The PDK used here is IHP SG13G2 with a modified .lib file: the timing, capacitance and power values were changed, while the .lef, .gds and wire RC files are unchanged. All results below are for the modified .lib, and differ from what the original PDK gives.

## src/rtl/dither_readback_tx.sv

```systemverilog
// Readback transmitter: sweeps the pixel SRAM in raster order and streams bytes to the MCU
// through a 2-entry credit-tracked output buffer, optionally packing 8 pixels per byte.
module dither_readback_tx #(
   parameter int IMAGEX           = 64,
   parameter int IMAGEY           = 64,
   parameter int IMAGE_SIZE       = IMAGEX * IMAGEY,
   parameter int IMAGE_ADDR_WIDTH = $clog2(IMAGE_SIZE),
   parameter int RGB_SIZE         = 8,
   parameter int PACK             = 0
) (
   input  logic                        clk,
   input  logic                        rst_n,
   input  logic                        start,
   output logic                        sram_rden,
   output logic [IMAGE_ADDR_WIDTH-1:0] sram_addr,
   input  logic [RGB_SIZE-1:0]         sram_rddata,
   output logic [RGB_SIZE-1:0]         mcu_data,
   output logic                        mcu_valid,
   input  logic                        mcu_ready,
   output logic                        busy,
   output logic                        done
);

   localparam logic [IMAGE_ADDR_WIDTH-1:0] LAST_ADDR = IMAGE_ADDR_WIDTH'(IMAGE_SIZE - 1);

   typedef enum logic [1:0] {IDLE, READ, DRAIN, DONE} state_t;
   state_t state, state_nxt;

   logic [IMAGE_ADDR_WIDTH-1:0] rd_ptr, last_addr;
   logic                        in_flight, flight_completes;
   logic [RGB_SIZE-1:0]         pk_shift;
   logic [2:0]                  pk_cnt;
   logic [RGB_SIZE-1:0]         head, tail;
   logic [1:0]                  occ;
   logic                        pop, push, issue, new_completes, drained;
   logic [RGB_SIZE-1:0]         push_data;
   logic [2:0]                  demand;

   assign pop           = mcu_valid && mcu_ready;
   assign new_completes = (PACK == 0) || ((32'(rd_ptr) & 32'd7) == 32'd7);
   // Slots needed once this cycle's pop retires: buffered bytes, the byte owed by the
   // in-flight read, and the byte the candidate read would produce.
   assign demand        = 3'(occ) - 3'(pop) + 3'(flight_completes) + 3'(new_completes);
   assign issue         = (state == READ) && (demand <= 3'd2);

   assign push      = in_flight && ((PACK == 0) || (pk_cnt == 3'd7));
   assign push_data = (PACK == 0) ? sram_rddata
                                  : {pk_shift[RGB_SIZE-2:0], sram_rddata[RGB_SIZE-1]};
   assign drained   = !in_flight && (pk_cnt == 3'd0) &&
                      ((occ == 2'd0) || ((occ == 2'd1) && pop));

   assign sram_rden = issue;
   assign sram_addr = issue ? rd_ptr : last_addr;
   assign mcu_valid = (occ != 2'd0);
   assign mcu_data  = head;
   assign busy      = (state == READ) || (state == DRAIN);
   assign done      = (state == DONE);

   always_ff @(posedge clk) begin
      if (!rst_n) state <= IDLE;
      else        state <= state_nxt;
   end

   always_comb begin
      state_nxt = state;
      case (state)
         IDLE:    if (start) state_nxt = READ;
         READ:    if (issue && (rd_ptr == LAST_ADDR)) state_nxt = DRAIN;
         DRAIN:   if (drained) state_nxt = DONE;
         DONE:    state_nxt = IDLE;
         default: state_nxt = IDLE;
      endcase
   end

   always_ff @(posedge clk) begin
      if (!rst_n) begin
         rd_ptr           <= '0;
         last_addr        <= '0;
         in_flight        <= 1'b0;
         flight_completes <= 1'b0;
         pk_shift         <= '0;
         pk_cnt           <= 3'd0;
         head             <= '0;
         tail             <= '0;
         occ              <= 2'd0;
      end else begin
         in_flight        <= issue;
         flight_completes <= issue && new_completes;

         if ((state == IDLE) && start) begin
            rd_ptr <= '0;
         end else if (issue) begin
            last_addr <= rd_ptr;
            if (rd_ptr != LAST_ADDR) rd_ptr <= rd_ptr + 1'b1;
         end

         if ((state == IDLE) && start) begin
            pk_shift <= '0;
            pk_cnt   <= 3'd0;
         end else if ((PACK != 0) && in_flight) begin
            pk_shift <= {pk_shift[RGB_SIZE-2:0], sram_rddata[RGB_SIZE-1]};
            pk_cnt   <= pk_cnt + 3'd1;
         end

         // Head register always holds the oldest byte so mcu_data comes straight from a flop.
         case ({push, pop})
            2'b10: begin
               if (occ == 2'd0) head <= push_data;
               else             tail <= push_data;
               occ <= occ + 2'd1;
            end
            2'b01: begin
               head <= tail;
               occ  <= occ - 2'd1;
            end
            2'b11: begin
               if (occ == 2'd1) begin
                  head <= push_data;
               end else begin
                  head <= tail;
                  tail <= push_data;
               end
            end
            default: ;
         endcase
      end
   end

endmodule

```

## config.mk

```make
export PLATFORM = ihp-sg13g2
export DESIGN_NAME = dither_readback_tx
export DESIGN_NICKNAME = d
export VERILOG_FILES = /design/src/rtl/dither_readback_tx.sv
export SDC_FILE = /design/constraint.sdc
export NUM_CORES = 1
export LEC_CHECK = 0
export BUFFER_PORTS_ARGS = -buffer_cell sg13g2_buf_2
export CORE_AREA = 18 18 112 115
export DETAILED_ROUTE_END_ITERATION = 8
export DIE_AREA = 0 0 130 133
export LIB_FILES = /design/modified/sg13g2_stdcell_typ_1p20V_25C.lib
export PLACE_DENSITY = 0.68
export SYNTH_ARGS = -nofsm -noshare
export SYNTH_HDL_FRONTEND = slang
export SYNTH_SLANG_ARGS = --single-unit
```

## constraint.sdc

```tcl
create_clock -name clk -period 2.59 [get_ports clk]
set_input_delay 0.259 -clock clk [delete_from_list [all_inputs] [get_ports clk]]
set_output_delay 0.259 -clock clk [all_outputs]
set_load 0.01 [all_outputs]
```

## ihp-sg13g2_excerpts/config.mk

```make
# Excerpt of ihp-sg13g2/config.mk
# The design's config.mk overrides what is set with ?=.
export DONT_USE_CELLS += \
sg13g2_lgcp_1 \
sg13g2_sighold \
sg13g2_slgcp_1 \
sg13g2_dfrbp_2
export IO_PLACER_V ?= Metal2
export IO_PLACER_H ?= Metal3
export CORE_MARGIN ?= 17.5
export PLACE_DENSITY ?= 0.65
export MIN_ROUTING_LAYER    ?= Metal2
export MAX_ROUTING_LAYER    ?= Metal5
```

## ihp-sg13g2_excerpts/tech.lef

```lef
# Excerpt of ihp-sg13g2/lef/sg13g2_tech.lef
LAYER Metal2
  TYPE ROUTING ;
  DIRECTION VERTICAL ;
  PITCH 0.48 ;
  WIDTH 0.20 ;
END Metal2
LAYER Metal3
  TYPE ROUTING ;
  DIRECTION HORIZONTAL ;
  PITCH 0.42 ;
  WIDTH 0.20 ;
END Metal3
LAYER Metal4
  TYPE ROUTING ;
  DIRECTION VERTICAL ;
  PITCH 0.48 ;
  WIDTH 0.20 ;
END Metal4
LAYER Metal5
  TYPE ROUTING ;
  DIRECTION HORIZONTAL ;
  PITCH 0.42 ;
  WIDTH 0.20 ;
END Metal5
# Excerpt of ihp-sg13g2/lef/sg13g2_stdcell.lef
SITE CoreSite
  CLASS CORE ;
  SIZE 0.48 BY 3.78 ;
END CoreSite
```

## ihp-sg13g2_excerpts/setRC.tcl

```tcl
# Excerpt of ihp-sg13g2/setRC.tcl
# kohm/um and pF/um, for estimates until the routed wires are extracted.
set_layer_rc -layer Metal2 -resistance 2.53519E-03 -capacitance 1.69121E-04
set_layer_rc -layer Metal3 -resistance 1.54329E-03 -capacitance 1.82832E-04
set_layer_rc -layer Metal4 -resistance 6.31424E-04 -capacitance 1.66454E-04
set_layer_rc -layer Metal5 -resistance 6.84051E-04 -capacitance 8.57431E-05
set_wire_rc -signal -resistance 2.07259E-03 -capacitance 1.73072E-04
set_wire_rc -clock -resistance 2.48603E-03 -capacitance 1.44812E-04
```

## ihp-sg13g2_excerpts/modified/cells.lib

```liberty
/* modified .lib: these are not the original PDK's values */
/* An excerpt, not the whole library; the values are the modified ones that the flow read. Cells:
   for some kinds of gate, the type with the most instances after synthesis of the first run. It
   also covers part of the worst setup path after synthesis of the first run. Some of that path's
   arcs have their delay table, with only the index points near the path's slews and loads. Of an
   arc's conditions, only those that set its delay on the path are kept. The other tables are
   samples, cut to their first index points. Everything else is left out. */
/* /design/modified/sg13g2_stdcell_typ_1p20V_25C.lib (modified) */
library (sg13g2_stdcell_typ_1p20V_25C) {
  delay_model : table_lookup;
  capacitive_load_unit (1,pf);
  leakage_power_unit : "1pW";
  time_unit : "1ns";
  voltage_unit : "1V";
  nom_voltage : 1.2;
  power_lut_template (POWER_7x7ds1) {
    variable_1 : input_transition_time;
    variable_2 : total_output_net_capacitance;
  }
  lu_table_template (TIMING_DELAY_7x7ds1) {
    variable_1 : input_net_transition;
    variable_2 : total_output_net_capacitance;
  }
  power_lut_template (passive_POWER_7x1ds1) {
    variable_1 : input_transition_time;
  }
  cell (sg13g2_a21o_2) {
    area : 14.5152;
    pin (X) {
      direction : "output";
      function : "((A1*A2)+B1)";
      timing () {
        related_pin : "A2";
        timing_sense : positive_unate;
        timing_type : combinational;
        when : "!B1";
        cell_fall (TIMING_DELAY_7x7ds1) {
          index_1 ("0.0186, 0.0966, 0.174");
          index_2 ("0.001, 0.0468");
          values ( \
            "0.0867233, 0.140132", \
            "0.108844, 0.162294", \
            "0.125527, 0.179871" \
          );
        }
      }
    }
    pin (A1) {
      direction : "input";
      capacitance : 0.00324658;
    }
    pin (A2) {
      direction : "input";
      capacitance : 0.00323947;
    }
    pin (B1) {
      direction : "input";
      capacitance : 0.00307835;
    }
  }
  cell (sg13g2_a21oi_1) {
    area : 9.072;
    cell_leakage_power : 277.034;
    pin (Y) {
      direction : "output";
      function : "!((A1*A2)+B1)";
    }
    pin (A1) {
      direction : "input";
      capacitance : 0.00337559;
    }
    pin (A2) {
      direction : "input";
      capacitance : 0.00341543;
    }
    pin (B1) {
      direction : "input";
      capacitance : 0.00322368;
    }
  }
  cell (sg13g2_and2_1) {
    area : 9.072;
    cell_leakage_power : 159.628;
    pin (X) {
      direction : "output";
      function : "(A*B)";
      timing () {
        related_pin : "A";
        timing_sense : positive_unate;
        timing_type : combinational;
        cell_rise (TIMING_DELAY_7x7ds1) {
          index_1 ("0.0186, 0.0966, 0.174");
          index_2 ("0.001, 0.0234, 0.039");
          values ( \
            "0.0391155, 0.0796984, 0.105483", \
            "0.0581074, 0.0992645, 0.125004", \
            "0.0705705, 0.112215, 0.138088" \
          );
        }
      }
      internal_power () {
        related_pin : "B";
        rise_power (POWER_7x7ds1) {
          index_1 ("0.0186, 0.0966");
          index_2 ("0.001, 0.0234");
          values ( \
            "0.00969446, 0.0101938", \
            "0.00938861, 0.00983558" \
          );
        }
      }
    }
    pin (A) {
      direction : "input";
      capacitance : 0.00221203;
    }
    pin (B) {
      direction : "input";
      capacitance : 0.00220642;
    }
  }
  cell (sg13g2_buf_1) {
    area : 7.2576;
    cell_leakage_power : 156.65;
    pin (X) {
      direction : "output";
      function : "A";
    }
    pin (A) {
      direction : "input";
      capacitance : 0.00187861;
    }
  }
  cell (sg13g2_buf_16) {
    area : 45.36;
    pin (X) {
      direction : "output";
      function : "A";
      timing () {
        related_pin : "A";
        timing_sense : positive_unate;
        timing_type : combinational;
        cell_fall (TIMING_DELAY_7x7ds1) {
          index_1 ("0.0186, 0.0966");
          index_2 ("0.001, 0.3744, 0.624");
          values ( \
            "0.0656478, 0.134742, 0.171924", \
            "0.104163, 0.174604, 0.211694" \
          );
        }
      }
    }
    pin (A) {
      direction : "input";
      capacitance : 0.0141514;
    }
  }
  cell (sg13g2_dfrbpq_1) {
    area : 48.9888;
    cell_leakage_power : 1250.76;
    pin (Q) {
      direction : "output";
      function : "IQ";
      timing () {
        related_pin : "CLK";
        timing_sense : non_unate;
        timing_type : rising_edge;
        cell_rise (TIMING_DELAY_7x7ds1) {
          index_1 ("0.0186, 0.0966");
          index_2 ("0.001, 0.0234, 0.039");
          values ( \
            "0.132865, 0.188323, 0.225141", \
            "0.164801, 0.220747, 0.257664" \
          );
        }
      }
    }
    pin (CLK) {
      direction : "input";
      capacitance : 0.00299125;
      internal_power () {
        rise_power (passive_POWER_7x1ds1) {
          index_1 ("0.0186, 0.0966");
          values ( \
            "0.0167911, 0.016204" \
          );
        }
      }
    }
    pin (D) {
      direction : "input";
      capacitance : 0.00153319;
    }
    pin (RESET_B) {
      direction : "input";
      capacitance : 0.00549359;
    }
    ff (IQ,IQN) {
      clear : "RESET_B'";
      clocked_on : "CLK";
      next_state : "D";
    }
  }
  cell (sg13g2_inv_1) {
    area : 5.4432;
    cell_leakage_power : 105.215;
    pin (Y) {
      direction : "output";
      function : "!(A)";
      timing () {
        related_pin : "A";
        timing_sense : negative_unate;
        timing_type : combinational;
        cell_rise (TIMING_DELAY_7x7ds1) {
          index_1 ("0.0186, 0.0966, 0.174");
          index_2 ("0.001, 0.0234, 0.039");
          values ( \
            "0.0119275, 0.0492402, 0.0743195", \
            "0.0231034, 0.0738798, 0.0999584", \
            "0.0286864, 0.0933974, 0.122517" \
          );
        }
      }
    }
    pin (A) {
      direction : "input";
      capacitance : 0.00260938;
    }
  }
  cell (sg13g2_mux2_1) {
    area : 18.144;
    cell_leakage_power : 283.29;
    pin (X) {
      direction : "output";
      function : "(!S*A0)+(S*A1)";
      timing () {
        related_pin : "S";
        timing_sense : negative_unate;
        timing_type : combinational;
        when : "(A0 * !A1)";
        cell_rise (TIMING_DELAY_7x7ds1) {
          index_1 ("0.0186, 0.0966");
          index_2 ("0.001, 0.0234");
          values ( \
            "0.123651, 0.19774", \
            "0.159283, 0.233484" \
          );
        }
      }
      internal_power () {
        related_pin : "S";
        rise_power (POWER_7x7ds1) {
          index_1 ("0.0186, 0.0966, 0.174");
          index_2 ("0.001, 0.0234, 0.039");
          values ( \
            "0.0129798, 0.013524, 0.0135634", \
            "0.0128492, 0.0133658, 0.0134493", \
            "0.0128045, 0.01322, 0.0133081" \
          );
        }
      }
    }
    pin (A0) {
      direction : "input";
      capacitance : 0.00236347;
    }
    pin (A1) {
      direction : "input";
      capacitance : 0.00245192;
    }
    pin (S) {
      direction : "input";
      capacitance : 0.00429276;
    }
  }
  cell (sg13g2_nand2_1) {
    area : 7.2576;
    cell_leakage_power : 106.432;
    pin (Y) {
      direction : "output";
      function : "!(A*B)";
    }
    pin (A) {
      direction : "input";
      capacitance : 0.0026262;
    }
    pin (B) {
      direction : "input";
      capacitance : 0.00271009;
    }
  }
  cell (sg13g2_nand2b_1) {
    area : 9.072;
    pin (Y) {
      direction : "output";
      function : "!(!A_N*B)";
      timing () {
        related_pin : "B";
        timing_sense : negative_unate;
        timing_type : combinational;
        cell_fall (TIMING_DELAY_7x7ds1) {
          index_1 ("0.0186, 0.0966, 0.174");
          index_2 ("0.001, 0.0234");
          values ( \
            "0.0344484, 0.12058", \
            "0.0556639, 0.152849", \
            "0.0686376, 0.180936" \
          );
        }
      }
    }
    pin (A_N) {
      direction : "input";
      capacitance : 0.00204038;
    }
    pin (B) {
      direction : "input";
      capacitance : 0.00275309;
    }
  }
  cell (sg13g2_nor2_1) {
    area : 7.2576;
    cell_leakage_power : 101.167;
    pin (Y) {
      direction : "output";
      function : "!(A+B)";
      timing () {
        related_pin : "A";
        timing_sense : negative_unate;
        timing_type : combinational;
        cell_rise (TIMING_DELAY_7x7ds1) {
          index_1 ("0.0186, 0.0966");
          index_2 ("0.001, 0.0234, 0.039");
          values ( \
            "0.0381726, 0.157354, 0.239053", \
            "0.0597056, 0.185676, 0.26765" \
          );
        }
      }
    }
    pin (A) {
      direction : "input";
      capacitance : 0.00340556;
    }
    pin (B) {
      direction : "input";
      capacitance : 0.00326935;
    }
  }
  cell (sg13g2_o21ai_1) {
    area : 9.072;
    cell_leakage_power : 202.624;
    pin (Y) {
      direction : "output";
      function : "!((A1+A2)*B1)";
      timing () {
        related_pin : "A1";
        timing_sense : negative_unate;
        timing_type : combinational;
        cell_rise (TIMING_DELAY_7x7ds1) {
          index_1 ("0.0186, 0.0966, 0.174");
          index_2 ("0.001, 0.0234");
          values ( \
            "0.0380997, 0.127467", \
            "0.0543485, 0.145938", \
            "0.0649139, 0.161746" \
          );
        }
      }
    }
    pin (A1) {
      direction : "input";
      capacitance : 0.00364127;
    }
    pin (A2) {
      direction : "input";
      capacitance : 0.00360785;
    }
    pin (B1) {
      direction : "input";
      capacitance : 0.0034664;
    }
  }
  cell (sg13g2_or2_1) {
    area : 9.072;
    cell_leakage_power : 284.94;
    pin (X) {
      direction : "output";
      function : "(A+B)";
      timing () {
        related_pin : "A";
        timing_sense : positive_unate;
        timing_type : combinational;
        cell_rise (TIMING_DELAY_7x7ds1) {
          index_1 ("0.0186, 0.0966, 0.174");
          index_2 ("0.001, 0.0234, 0.039");
          values ( \
            "0.0484754, 0.105213, 0.142566", \
            "0.0804361, 0.137624, 0.175022", \
            "0.101047, 0.158983, 0.196346" \
          );
        }
      }
    }
    pin (A) {
      direction : "input";
      capacitance : 0.00249344;
    }
    pin (B) {
      direction : "input";
      capacitance : 0.00232009;
    }
  }
  cell (sg13g2_tiehi) {
    area : 7.2576;
    cell_leakage_power : 131.81;
    pin (L_HI) {
      direction : "output";
      function : "1";
    }
  }
  cell (sg13g2_xor2_1) {
    area : 14.5152;
    cell_leakage_power : 269.833;
    pin (X) {
      direction : "output";
      function : "(A^B)";
      timing () {
        related_pin : "A";
        timing_sense : non_unate;
        timing_type : combinational;
        cell_rise (TIMING_DELAY_7x7ds1) {
          index_1 ("0.0186, 0.0966, 0.174");
          index_2 ("0.001, 0.0234");
          values ( \
            "0.0440446, 0.143", \
            "0.0655047, 0.167825", \
            "0.0786375, 0.188723" \
          );
        }
      }
    }
    pin (A) {
      direction : "input";
      capacitance : 0.00448131;
    }
    pin (B) {
      direction : "input";
      capacitance : 0.00400578;
    }
  }
}
```

(results with the modified .lib)
## Yosys cells after proc, flatten, opt, wreduce, memory -nomap -nowiden

Cells that the tools add are included.

| cells by class | value |
|---|---|
| add/sub/neg operators | 6 |
| $mul | 0 |
| divide/modulo/power cells | 0 |
| order comparisons | 1 |
| equality and inequality tests | 15 |
| shift-type cells | 0 |
| mux-type cells | 12 |
| bitwise gates (word level) | 1 |
| reductions and logical operators | 20 |

Operators with widths:

| cell | count |
|---|---|
| $mux W8 | 4 |
| $pmux W8 S3 | 1 |
| $pmux W8 S2 | 1 |
| $add A12 B1 Y12 const B | 1 |
| $eq A12 B12 Y1 const B | 1 |
| $mux W12 | 1 |
| $ne A12 B12 Y1 const B | 1 |
| $ne A2 B2 Y1 const B | 5 |
| $eq A2 B2 Y1 const B | 4 |
| $pmux W2 S4 | 1 |
| $eq A2 B1 Y1 const B | 3 |
| $logic_and A1 B1 Y1 | 6 |
| $mux W2 | 3 |
| $reduce_and A3 Y1 | 2 |
| $reduce_bool A2 Y1 | 3 |
| $logic_not A2 Y1 | 2 |
| $pmux W2 S2 | 1 |
| $reduce_and A2 Y1 | 2 |
| $add A3 B1 Y3 | 1 |
| $add A3 B1 Y3 const B | 1 |
| $le A3 B2 Y1 const B | 1 |
| $reduce_bool A3 Y1 | 1 |
| $sub A2 B1 Y3 | 1 |
| $add A2 B1 Y2 const B | 1 |
| other kinds (6) | 7 |

| storage, ports and cells | value |
|---|---|
| flip-flop bits (word level) | 45 |
| bits in latches | 0 |
| bits in writable memories | 0 |
| ROM bits | 0 |
| input port bits | 12 |
| output and inout bits | 24 |
| logic and storage cells | 62 |
| memories | 0 |

## Depth between registers and ports, before layout

Gate-level depths: netlist of the first run.

| logic depth | value |
|---|---|
| word-level depth | 10 |
| gate-level depth with buffers | 7 |
| gate-level depth less buffers | 6 |

## Worst setup path after synthesis of the first run

OpenSTA, ideal clock, no wires.

| timing path | value |
|---|---|
| path kind | input port to output port |
| start | in mcu_ready |
| end | out sram_addr[10] |
| data arrival time | 0.766 ns |
| data required time | 2.331 ns |
| setup slack | 1.565 ns |
| stages on the path | 5 |
| buffers on the path | 1 |
| path through | nand2b_1 > a21o_2 > a21o_2 > buf_16 > mux2_1 |

| on the way | value |
|---|---|
| cells in the longest elaborated chain, start to end | 7 |

Ends and longest elaborated chain:

| item | line | source |
|---|---|---|
| from (decl) | 19 | `input logic mcu_ready,` |
| $logic_and A1 B1 Y1 | 39 | `assign pop = mcu_valid && mcu_ready;` |
| $sub A2 B1 Y3 | 43 | `assign demand = 3'(occ) - 3'(pop) + 3'(flight_completes) + 3'(new_completes);` |
| $add A3 B1 Y3 (2 in a row) | 43 |  |
| $le A3 B2 Y1 | 44 | `assign issue = (state == READ) && (demand <= 3'd2);` |
| $logic_and A1 B1 Y1 | 44 |  |
| $mux W12 | - |  |
| to (decl) | 15 | `output logic [IMAGE_ADDR_WIDTH-1:0] sram_addr,` |

No other way between the ends.

## Final worst setup path of the first run

| timing path | value |
|---|---|
| start | reg flight_completes |
| end | out sram_addr[8] |

| on the way | value |
|---|---|
| cells in the longest elaborated chain, start to end | 5 |

Ends and longest elaborated chain:

| item | line | source |
|---|---|---|
| from (decl) | 30 | `logic in_flight, flight_completes;` |
| from (signal assigned) | 88 | `flight_completes <= issue && new_completes;` |
| $add A3 B1 Y3 (2 in a row) | 43 |  |
| $le A3 B2 Y1 | 44 |  |
| $logic_and A1 B1 Y1 | 44 |  |
| $mux W12 | - |  |

No other way between the ends.

## The excerpt's cells in the synthesized netlist of the first run

Instances and area:

| cell type | count | area of all instances (um^2) |
|---|---|---|
| dfrbpq_1 | 45 | 2204.5 |
| mux2_1 | 28 | 508.0 |
| and2_1 | 24 | 217.7 |
| nor2_1 | 16 | 116.1 |
| a21oi_1 | 13 | 117.9 |
| o21ai_1 | 11 | 99.8 |
| nand2_1 | 10 | 72.6 |
| inv_1 | 10 | 54.4 |
| buf_1 | 7 | 50.8 |
| a21o_2 | 2 | 29.0 |
| nand2b_1 | 2 | 18.1 |
| or2_1 | 2 | 18.1 |
| buf_16 | 1 | 45.4 |
| xor2_1 | 1 | 14.5 |
| tiehi | 1 | 7.3 |
| other types (17) | 55 | 651.4 |
| all cells | 228 | 4225.7 |

## Cell delays on the worst setup path before layout of the first run

OpenSTA, ideal clock, no wires.

| start of the path | value |
|---|---|
| path kind | input port to output port |
| input arrival | 0.2590 ns |

Arcs:

| cell type | timing arc | edges | slew at the input (ns) | load (pF) | cell delay (ns) |
|---|---|---|---|---|---|
| nand2b_1 | B -> Y | rise -> fall | 0.0000 | 0.0032 | 0.0376 |
| a21o_2 | A2 -> X | fall -> fall | 0.0316 | 0.0185 | 0.1108 |
| a21o_2 | A2 -> X | fall -> fall | 0.0370 | 0.0190 | 0.1129 |
| buf_16 | A -> X | fall -> fall | 0.0375 | 0.0403 | 0.0823 |
| mux2_1 | S -> X | fall -> rise | 0.0251 | 0.0122 | 0.1638 |

| end of the path | value |
|---|---|
| data arrival time | 0.7664 ns |
| data required time | 2.3310 ns |
| setup slack | 1.5646 ns |

(results with the modified .lib)
==> flow_summary.yaml, run 1 <==
logic_synthesis:
  synth-seq-cells: 45
  synth_area_sq_um: 4226
  yosysTopAreaCell: "dfrbpq_1"
  yosys-top-cells-area: "dfrbpq_1 52%, mux2_1 12%, and2_1 5.2%"
  synth_warnings: 1
  synth_top_cell_area_share: 0.5217
  netlist_instances: 228
  syn-mean-instance-area_sq_um: 18.53
  synth_ff_type: "dfrbpq_1"
  ys_types: 32
  synth_seq_area_share: 0.5217
power_and_ir_drop:
  leakage_uw: 0.5802
  p_per_area_nw_per_um2: 379.2
  fin_total_pwr_uw: 1854
  ir_drop_v: 0.008006
sta:
  setup_ws_ns: 1.058
  rsz0062_at_grt: "no"
  whs_ns: 0.1940
  setup_viol: 0
  setup_tns_ns: 0
  min_period_ns: 1.532
  fmax_ghz: 0.6526
  fin_skew_ns: 0.004869
  worst_pin_slew_ns: 0.3131
  drv_slew: 0
  timing.final.crit_share: 0.5916
  slew_headroom: 0.8751
  drv_fanout: 0
  report.final.hold_viol_count: 0
grt:
  antenna_found_initial: 0
  grt_pass1_vias: 1772
  grt_max_degree: 9
  grt-ovfl-total: 0
  grt_usage: 0.05449
  grt_pass1_wl_microns: 10470
critical_path:
  end_kind: "primary output"
  path_cells: "nand2b_1, a21o_2, a21o_2, buf_1, mux2_1, buf_2"
  max_stage_delay_ns: 0.24
  critical-path-top-delay-family: "buffers and inverters"
  crit_buf_inv: 2
  cp_slowest_cell: "mux2_1"
  path_class: "reg -> out"
  worstPathRequired_ns: 2.33
  crit_path_start_kind: "flop"
  cp_data_arrival_time_ns: 1.27
  crit_fanout: 8
  timing.critical_path.mode_cell: "a21o_2"
die:
  n_tap_cell: 0
  start_util: 0.4777
  row_count: 25
  ios: 36
  fp.dieArea_sq_um: 17290
  die_y_microns: 133
  core_region_area_sq_um: 8845
  dieWidth_microns: 130
placement:
  place_congestion: 0.4777
  place_area_sq_um: 4714
  dp_slack_ns: 1.208
  numPortBuffers: 35
  hpwl_microns: 4988
finish:
  multi_input_area_sq_um: 1738
  fillCellCount: 496
  stdcell_area_sq_um: 4888
  layout-drive-gt1-share: 0.1688
  nets: 325
  layout_common_cells: "45 x dfrbpq_1, 45 x tiehi, 35 x buf_2, 28 x mux2_1, 24 x and2_1"
  area_delta_synth_final_pct: 15.67
  antenna_cells: 0
  seq_area_sq_um: 2205
status:
  status: "complete, no violations"
hold_path:
  min_path_type: "in -> reg"
clock_network:
  cts_htree_levels: 3
  clock_sinks: 45
  cts_resized: 0
  post-cts-setup-buffers: 0
  cts_hold_buf: 0
  cts_made_buffers: 9
  cts.path.max_buffers: 2
  clock_latency_ns: 0.23
  root_buffer: "buf_4"
  cts_tree: "done"
  clk_pin_slew_ns: 0.05
detailed_routing:
  dr.pass1.iters: 4
  ant_nets: 0
  drc: 0
  wire_per_inst_microns: 20.87
  drt_iter0_drc: 90
  routed_via_density: 5.389
  wl_microns: 6553
  num_vias: 1692
job:
  drv_cap: 0
[cell type report]
class                      instances  area share
multi-input combinational        157      0.3556
timing repair buffer              44     0.07832
tie                               45     0.06682
clock buffer                      12     0.03563
inverter                          11     0.01262
sequential                        45      0.4510
[stage by stage]
step | cells | util
2_1_floorplan | 272 | -
3_3_place_gp | 302 | 0.5329
3_5_place_dp | 302 | 0.5329
4_1_cts | 314 | 0.5526
5_1_grt | 314 | 0.5526
6_report | 314 | 0.5526
[worst paths after layout]
| check | start | endpoint | slack, ns | cells after the start |
|---|---|---|---|---|
| worst min register to register | rd_ptr[6] | rd_ptr[6] | 0.25 | 2 |
| worst max-delay path | flight_completes | sram_addr[8] | 1.06 | 6 |
| worst max register to register | state[0] | rd_ptr[6] | 1.41 | 6 |
| worst min-delay path | rst_n | last_addr[2] | 0.19 | 2 |
[sequential cells by signal, summed over array words and instances (netlist names)]
signal and count:
last_addr 12, flight_completes 1, tail 8, mcu_data 8, occ 2, state 2
rd_ptr 12
[synth_stat cells, types with 4 or more instances]
master and instances:
dfrbpq_1 45, nor3_1 8, a21oi_1 13, nand2_1 10, nor2_1 16, inv_1 10, nor2b_1 13, nand3_1 6
buf_1 7, and2_1 24, buf_8 4, a221oi_1 4, o21ai_1 11, mux2_1 28
[power by group]
group | switching (uW) | internal (uW) | total [uW]
Clock | 150 | 149 | 300
Combinational | 47.2 | 47.3 | 94.6
Sequential | 6.10 | 1450 | 1460
[metal layers]
| metal | wire (microns) | track usage | vias up | share of wire |
|---|---|---|---|---|
| Metal5 | 0 | 0 | - | 0 |
| Metal4 | 113 | 0 | 0 | 0.017 |
| Metal3 | 2884 | 0.08469 | 15 | 0.44 |
| Metal2 | 3555 | 0.1413 | 738 | 0.54 |
| Metal1 | - | - | 939 | - |
[kinds of logic after synthesis]
family | count (synthesis) | share of synthesized area
AND/OR/NAND/NOR | 95 | 0.2065
flip-flops | 45 | 0.5217
AO/OA/AOI/OAI | 33 | 0.08115
multiplexers | 28 | 0.1202
buffers and inverters | 25 | 0.06526
XOR/XNOR | 1 | 0.003435
other | 1 | 0.001717
Power figures use the tool's default switching activity.
==> run 2: changes to the inputs <==
Clock period 2.59 ns to 1.45 ns, I/O delays scaled along.
(results with the modified .lib)
==> run 2 against run 1 <==
Sequential share of layout area decreased by 0.063 points. Critical endpoint unchanged. Highest routed layer unchanged. Combinational power rose by 82%. First-iteration DRC count down 29%. Power rose by 80%. Critical path type unchanged.
==> flow_summary.yaml, run 2 (synthesis results as in run 1) <==
status:
  status: "complete, no violations"
detailed_routing:
  num_vias: 1696
  drt_iter0_drc: 64
  dr.pass1.iters: 4
  ant_nets: 0
  routed_via_density: 5.384
  wl_microns: 6759
  wire_per_inst_microns: 21.46
  drc: 0
die:
  fp.dieArea_sq_um: 17290
  dieWidth_microns: 130
  row_count: 25
  die_y_microns: 133
  start_util: 0.4777
  core_region_area_sq_um: 8845
  ios: 36
  n_tap_cell: 0
critical_path:
  rr_startpoint: "state[0]"
  crit_cells: 6
  regToRegSetupSlack_ns: 0.32
  cp_slowest_cell: "dfrbpq_2"
  cp_data_arrival_time_ns: 1.18
  crit_buf_inv: 2
  path_cells: "nand2b_1, a21o_2, a21o_2, buf_2, mux2_1, buf_2"
  startpoint: "flight_completes"
  rr_endpoint: "rd_ptr[6]"
  crit_path_start_kind: "flop"
  max_stage_delay_ns: 0.19
  critical-path-top-delay-family: "compound AO/OA/AOI/OAI gates"
  worstPathRequired_ns: 1.31
  r2r_cells: 6
  end_kind: "primary output"
  path_class: "reg -> out"
  crit_fanout: 8
  crit_path_end: "sram_addr[8]"
placement:
  numPortBuffers: 35
  dp.cells: 303
  place_area_sq_um: 4721
  place_congestion: 0.4870
  hpwl_microns: 5085
clock_network:
  post-cts-setup-buffers: 0
  cts.path.max_buffers: 2
  clock_sinks: 45
  clk_pin_slew_ns: 0.05
  cts_made_buffers: 9
  cts_tree: "done"
  cts_htree_levels: 3
  clock_latency_ns: 0.24
  root_buffer: "buf_4"
power_and_ir_drop:
  leakage_uw: 0.5753
  ir_drop_v: 0.005814
  p_per_area_nw_per_um2: 679.2
grt:
  grt_pass1_vias: 1781
  grt_max_degree: 9
  grt-ovfl-total: 0
  grt_usage: 0.05666
  antenna_found_initial: 0
  grt_pass1_wl_microns: 10660
finish:
  area_delta_synth_final_pct: 15.93
  final_common_cell: "tiehi"
  nets: 326
  stdcell_count: 315
  stdcell_area_sq_um: 4899
  reg_top3: "last_addr (12), rd_ptr (12)"
  layout_common_cells: "45 x tiehi, 44 x dfrbpq_1, 36 x buf_2, 28 x mux2_1, 24 x and2_1"
  antenna_cells: 0
  layout-drive-gt1-share: 0.1746
sta:
  drv_fanout: 0
  fin_skew_ns: 0.004791
  setup_tns_ns: 0
  rsz0062_at_grt: "no"
  worst_pin_slew_ns: 0.3143
  setup_viol: 0
  whs_ns: 0.08815
  drv_slew: 0
  slew_headroom: 0.8747
  fmax_ghz: 0.7525
  report.final.hold_viol_count: 0
  min_period_ns: 1.329
  timing.final.crit_share: 0.9165
hold_path:
  min_path_type: "in -> reg"
job:
  drv_cap: 0
run 2: power breakdown:
part	internal (uW)	switching [uW]	total, uW
clock network	266	282	549
logic	84.9	86.6	172
registers	2600	11.3	2610
total	2950	380	3330
run 2: worst min path at each step:
stage,slack [ns],startpoint,depth (start not counted),to
final,0.09,rst_n,2,tail[7]
after global routing,0.08,rst_n,2,tail[5]
after CTS,0.08,rst_n,2,tail[7]
after detailed placement,0.24,rd_ptr[6],2,rd_ptr[6]
after global placement,0.24,rd_ptr[6],2,rd_ptr[6]
after floorplan,0.22,rd_ptr[6],2,rd_ptr[6]
run 2: through the flow:
| stage | worst slack [ns] | total power (uW) | util |
|---|---|---|---|
| floorplan | 0.5460 | 2777 | - |
| global placement | 0.3138 | 2810 | 0.5337 |
| detailed placement | 0.2753 | 2812 | 0.5337 |
| CTS | 0.07573 | 3342 | 0.5536 |
| global route | 0.02451 | 3407 | 0.5538 |
| finish | 0.1211 | 3327 | 0.5538 |
run 2: layer usage:
layer	vias up	routed length, microns	track usage
Metal4	0	76	0
Metal1	939	-	-
Metal5	-	0	0
Metal3	15	2963	0.08630
Metal2	742	3720	0.1494
run 2: layout make-up:
cell class	count	area, sq um
Fill cell	501	3946
Sequential cell	45	2206
Multi-Input combinational cell	157	1738
Timing Repair Buffer	45	391.9
Tie cell	45	326.6
Clock buffer	12	174.2
Inverter	11	61.69
run 2: worst register-to-register path: stages, from the launching register on:
cell	delay, ns
dfrbpq_1	0.18
nor2b_1	0.13
nand4_1	0.16
a21oi_1	0.12
buf_1	0.19
nand4_1	0.13
a221oi_1	0.11
run 2: repair_timing:
item	in CTS	in global routing
hold endpoints to repair	0	0
pin swaps	0	0
gates resized for setup	1	1
endpoints found under the setup margin	1	3
hold buffers	0	0
gates cloned	0	0
==> run 3: changes to the inputs <==
Settings changed: MAX_ROUTING_LAYER set to Metal4.
(results with the modified .lib)
==> run 3 against run 2 <==
Cell area is the same. Maximum frequency grew 0.16%. Count of clock-buffer cells in the layout is the same. Highest routed layer unchanged. Non-clock buffer count is the same.
==> flow_summary.yaml, run 3 (synthesis results as in run 1) <==
status:
  status: "complete, no violations"
finish:
  final_common_cell: "tiehi"
  stdcell_count: 315
  reg_top3: "last_addr (12), rd_ptr (12)"
  stdcell_area_sq_um: 4899
  antenna_cells: 0
  layout_common_cells: "45 x tiehi, 44 x dfrbpq_1, 36 x buf_2, 28 x mux2_1, 24 x and2_1"
  nets: 326
  area_delta_synth_final_pct: 15.93
  layout-drive-gt1-share: 0.1746
sta:
  whs_ns: 0.08729
  drv_fanout: 0
  min_period_ns: 1.327
  report.final.hold_viol_count: 0
  slew_headroom: 0.8761
  worst_pin_slew_ns: 0.3108
  fin_skew_ns: 0.004850
  rsz0062_at_grt: "no"
  setup_viol: 0
  setup_ws_ns: 0.1232
  timing.final.crit_share: 0.9151
  fmax_ghz: 0.7537
  setup_tns_ns: 0
  drv_slew: 0
power_and_ir_drop:
  p_per_area_nw_per_um2: 678.8
  ir_drop_v: 0.005814
  leakage_uw: 0.5753
clock_network:
  clock_sinks: 45
  cts_tree: "done"
  cts_htree_levels: 3
  root_buffer: "buf_4"
  cts_made_buffers: 9
  cts_hold_buf: 0
  cts.path.max_buffers: 2
  clk_pin_slew_ns: 0.05
  post-cts-setup-buffers: 0
  clock_latency_ns: 0.23
  cts_resized: 1
die:
  core_region_area_sq_um: 8845
  die_y_microns: 133
  n_tap_cell: 0
  row_count: 25
  dieWidth_microns: 130
  fp.dieArea_sq_um: 17290
  ios: 36
  start_util: 0.4777
grt:
  antenna_found_initial: 0
  grt_pass1_wl_microns: 10710
  grt-ovfl-total: 0
  grt_max_degree: 9
  grt_pass1_vias: 1787
  grt_usage: 0.07960
placement:
  place_area_sq_um: 4721
  dp.cells: 303
  place_congestion: 0.6015
  numPortBuffers: 35
  dp_slack_ns: 0.2753
  hpwl_microns: 5085
critical_path:
  rr_startpoint: "state[0]"
  worstPathRequired_ns: 1.31
  crit_path_end: "sram_addr[8]"
  startpoint: "flight_completes"
  path_cells: "nand2b_1, a21o_2, a21o_2, buf_2, mux2_1, buf_2"
  max_stage_delay_ns: 0.19
  rr_endpoint: "rd_ptr[6]"
  path_class: "reg -> out"
  cp_data_arrival_time_ns: 1.18
  cp_slowest_cell: "dfrbpq_2"
  regToRegSetupSlack_ns: 0.32
  crit_path_start_kind: "flop"
  crit_fanout: 8
  r2r_cells: 6
  end_kind: "primary output"
detailed_routing:
  routed_via_density: 5.390
  wl_microns: 6771
  wire_per_inst_microns: 21.50
  ant_nets: 0
  drc: 0
  num_vias: 1698
  dr.pass1.iters: 4
  drt_iter0_drc: 73
job:
  drv_cap: 0
hold_path:
  min_path_type: "in -> reg"
-- run 3: metal layers --
layer	track usage	routed length, microns	up-vias
Metal1	-	-	941
Metal2	0.1499	3713	736
Metal3	0.08630	2953	21
Metal4	0	104	0
Metal5	-	0	-
-- run 3: layout make-up --
cell class	instances	area, sq um
fillers	501	3946
multi-input cells	157	1738
tie cells	45	326.6
inverters	11	61.69
repair buffers	45	391.9
flip-flops and latches	45	2206
clock buffers	12	174.2
-- run 3: report_power, final --
part | switching (uW) | total (uW) | internal (uW)
registers | 11.1 | 2610 | 2600
clock network | 281 | 547 | 266
logic | 86.2 | 171 | 84.9
-- run 3: how the worst min path moves through the flow --
stage	startpoint	to	slack (ns)	cells past startpoint
after floorplan	rd_ptr[6]	rd_ptr[6]	0.22	2
after global placement	rd_ptr[6]	rd_ptr[6]	0.24	2
after detailed placement	rd_ptr[6]	rd_ptr[6]	0.24	2
after CTS	rst_n	tail[7]	0.08	2
after global routing	rst_n	tail[5]	0.08	2
final	rst_n	tail[7]	0.09	2
-- run 3: metrics by stage --
stage	utilization	total power, uW
5_1_grt	0.5538	3407
2_1_floorplan	-	2777
4_1_cts	0.5536	3342
3_3_place_gp	0.5337	2810
3_5_place_dp	0.5337	2812
6_report	0.5538	3326
-- run 3: critical path: cells and delay by family (launching register included) --
family / cells / cell delay (ns)
AOI/OAI and AO/OA: 2 / 0.24
buffers and inverters: 2 / 0.23
DFF: 1 / 0.19
muxes: 1 / 0.19
and+or+nand+nor: 1 / 0.09
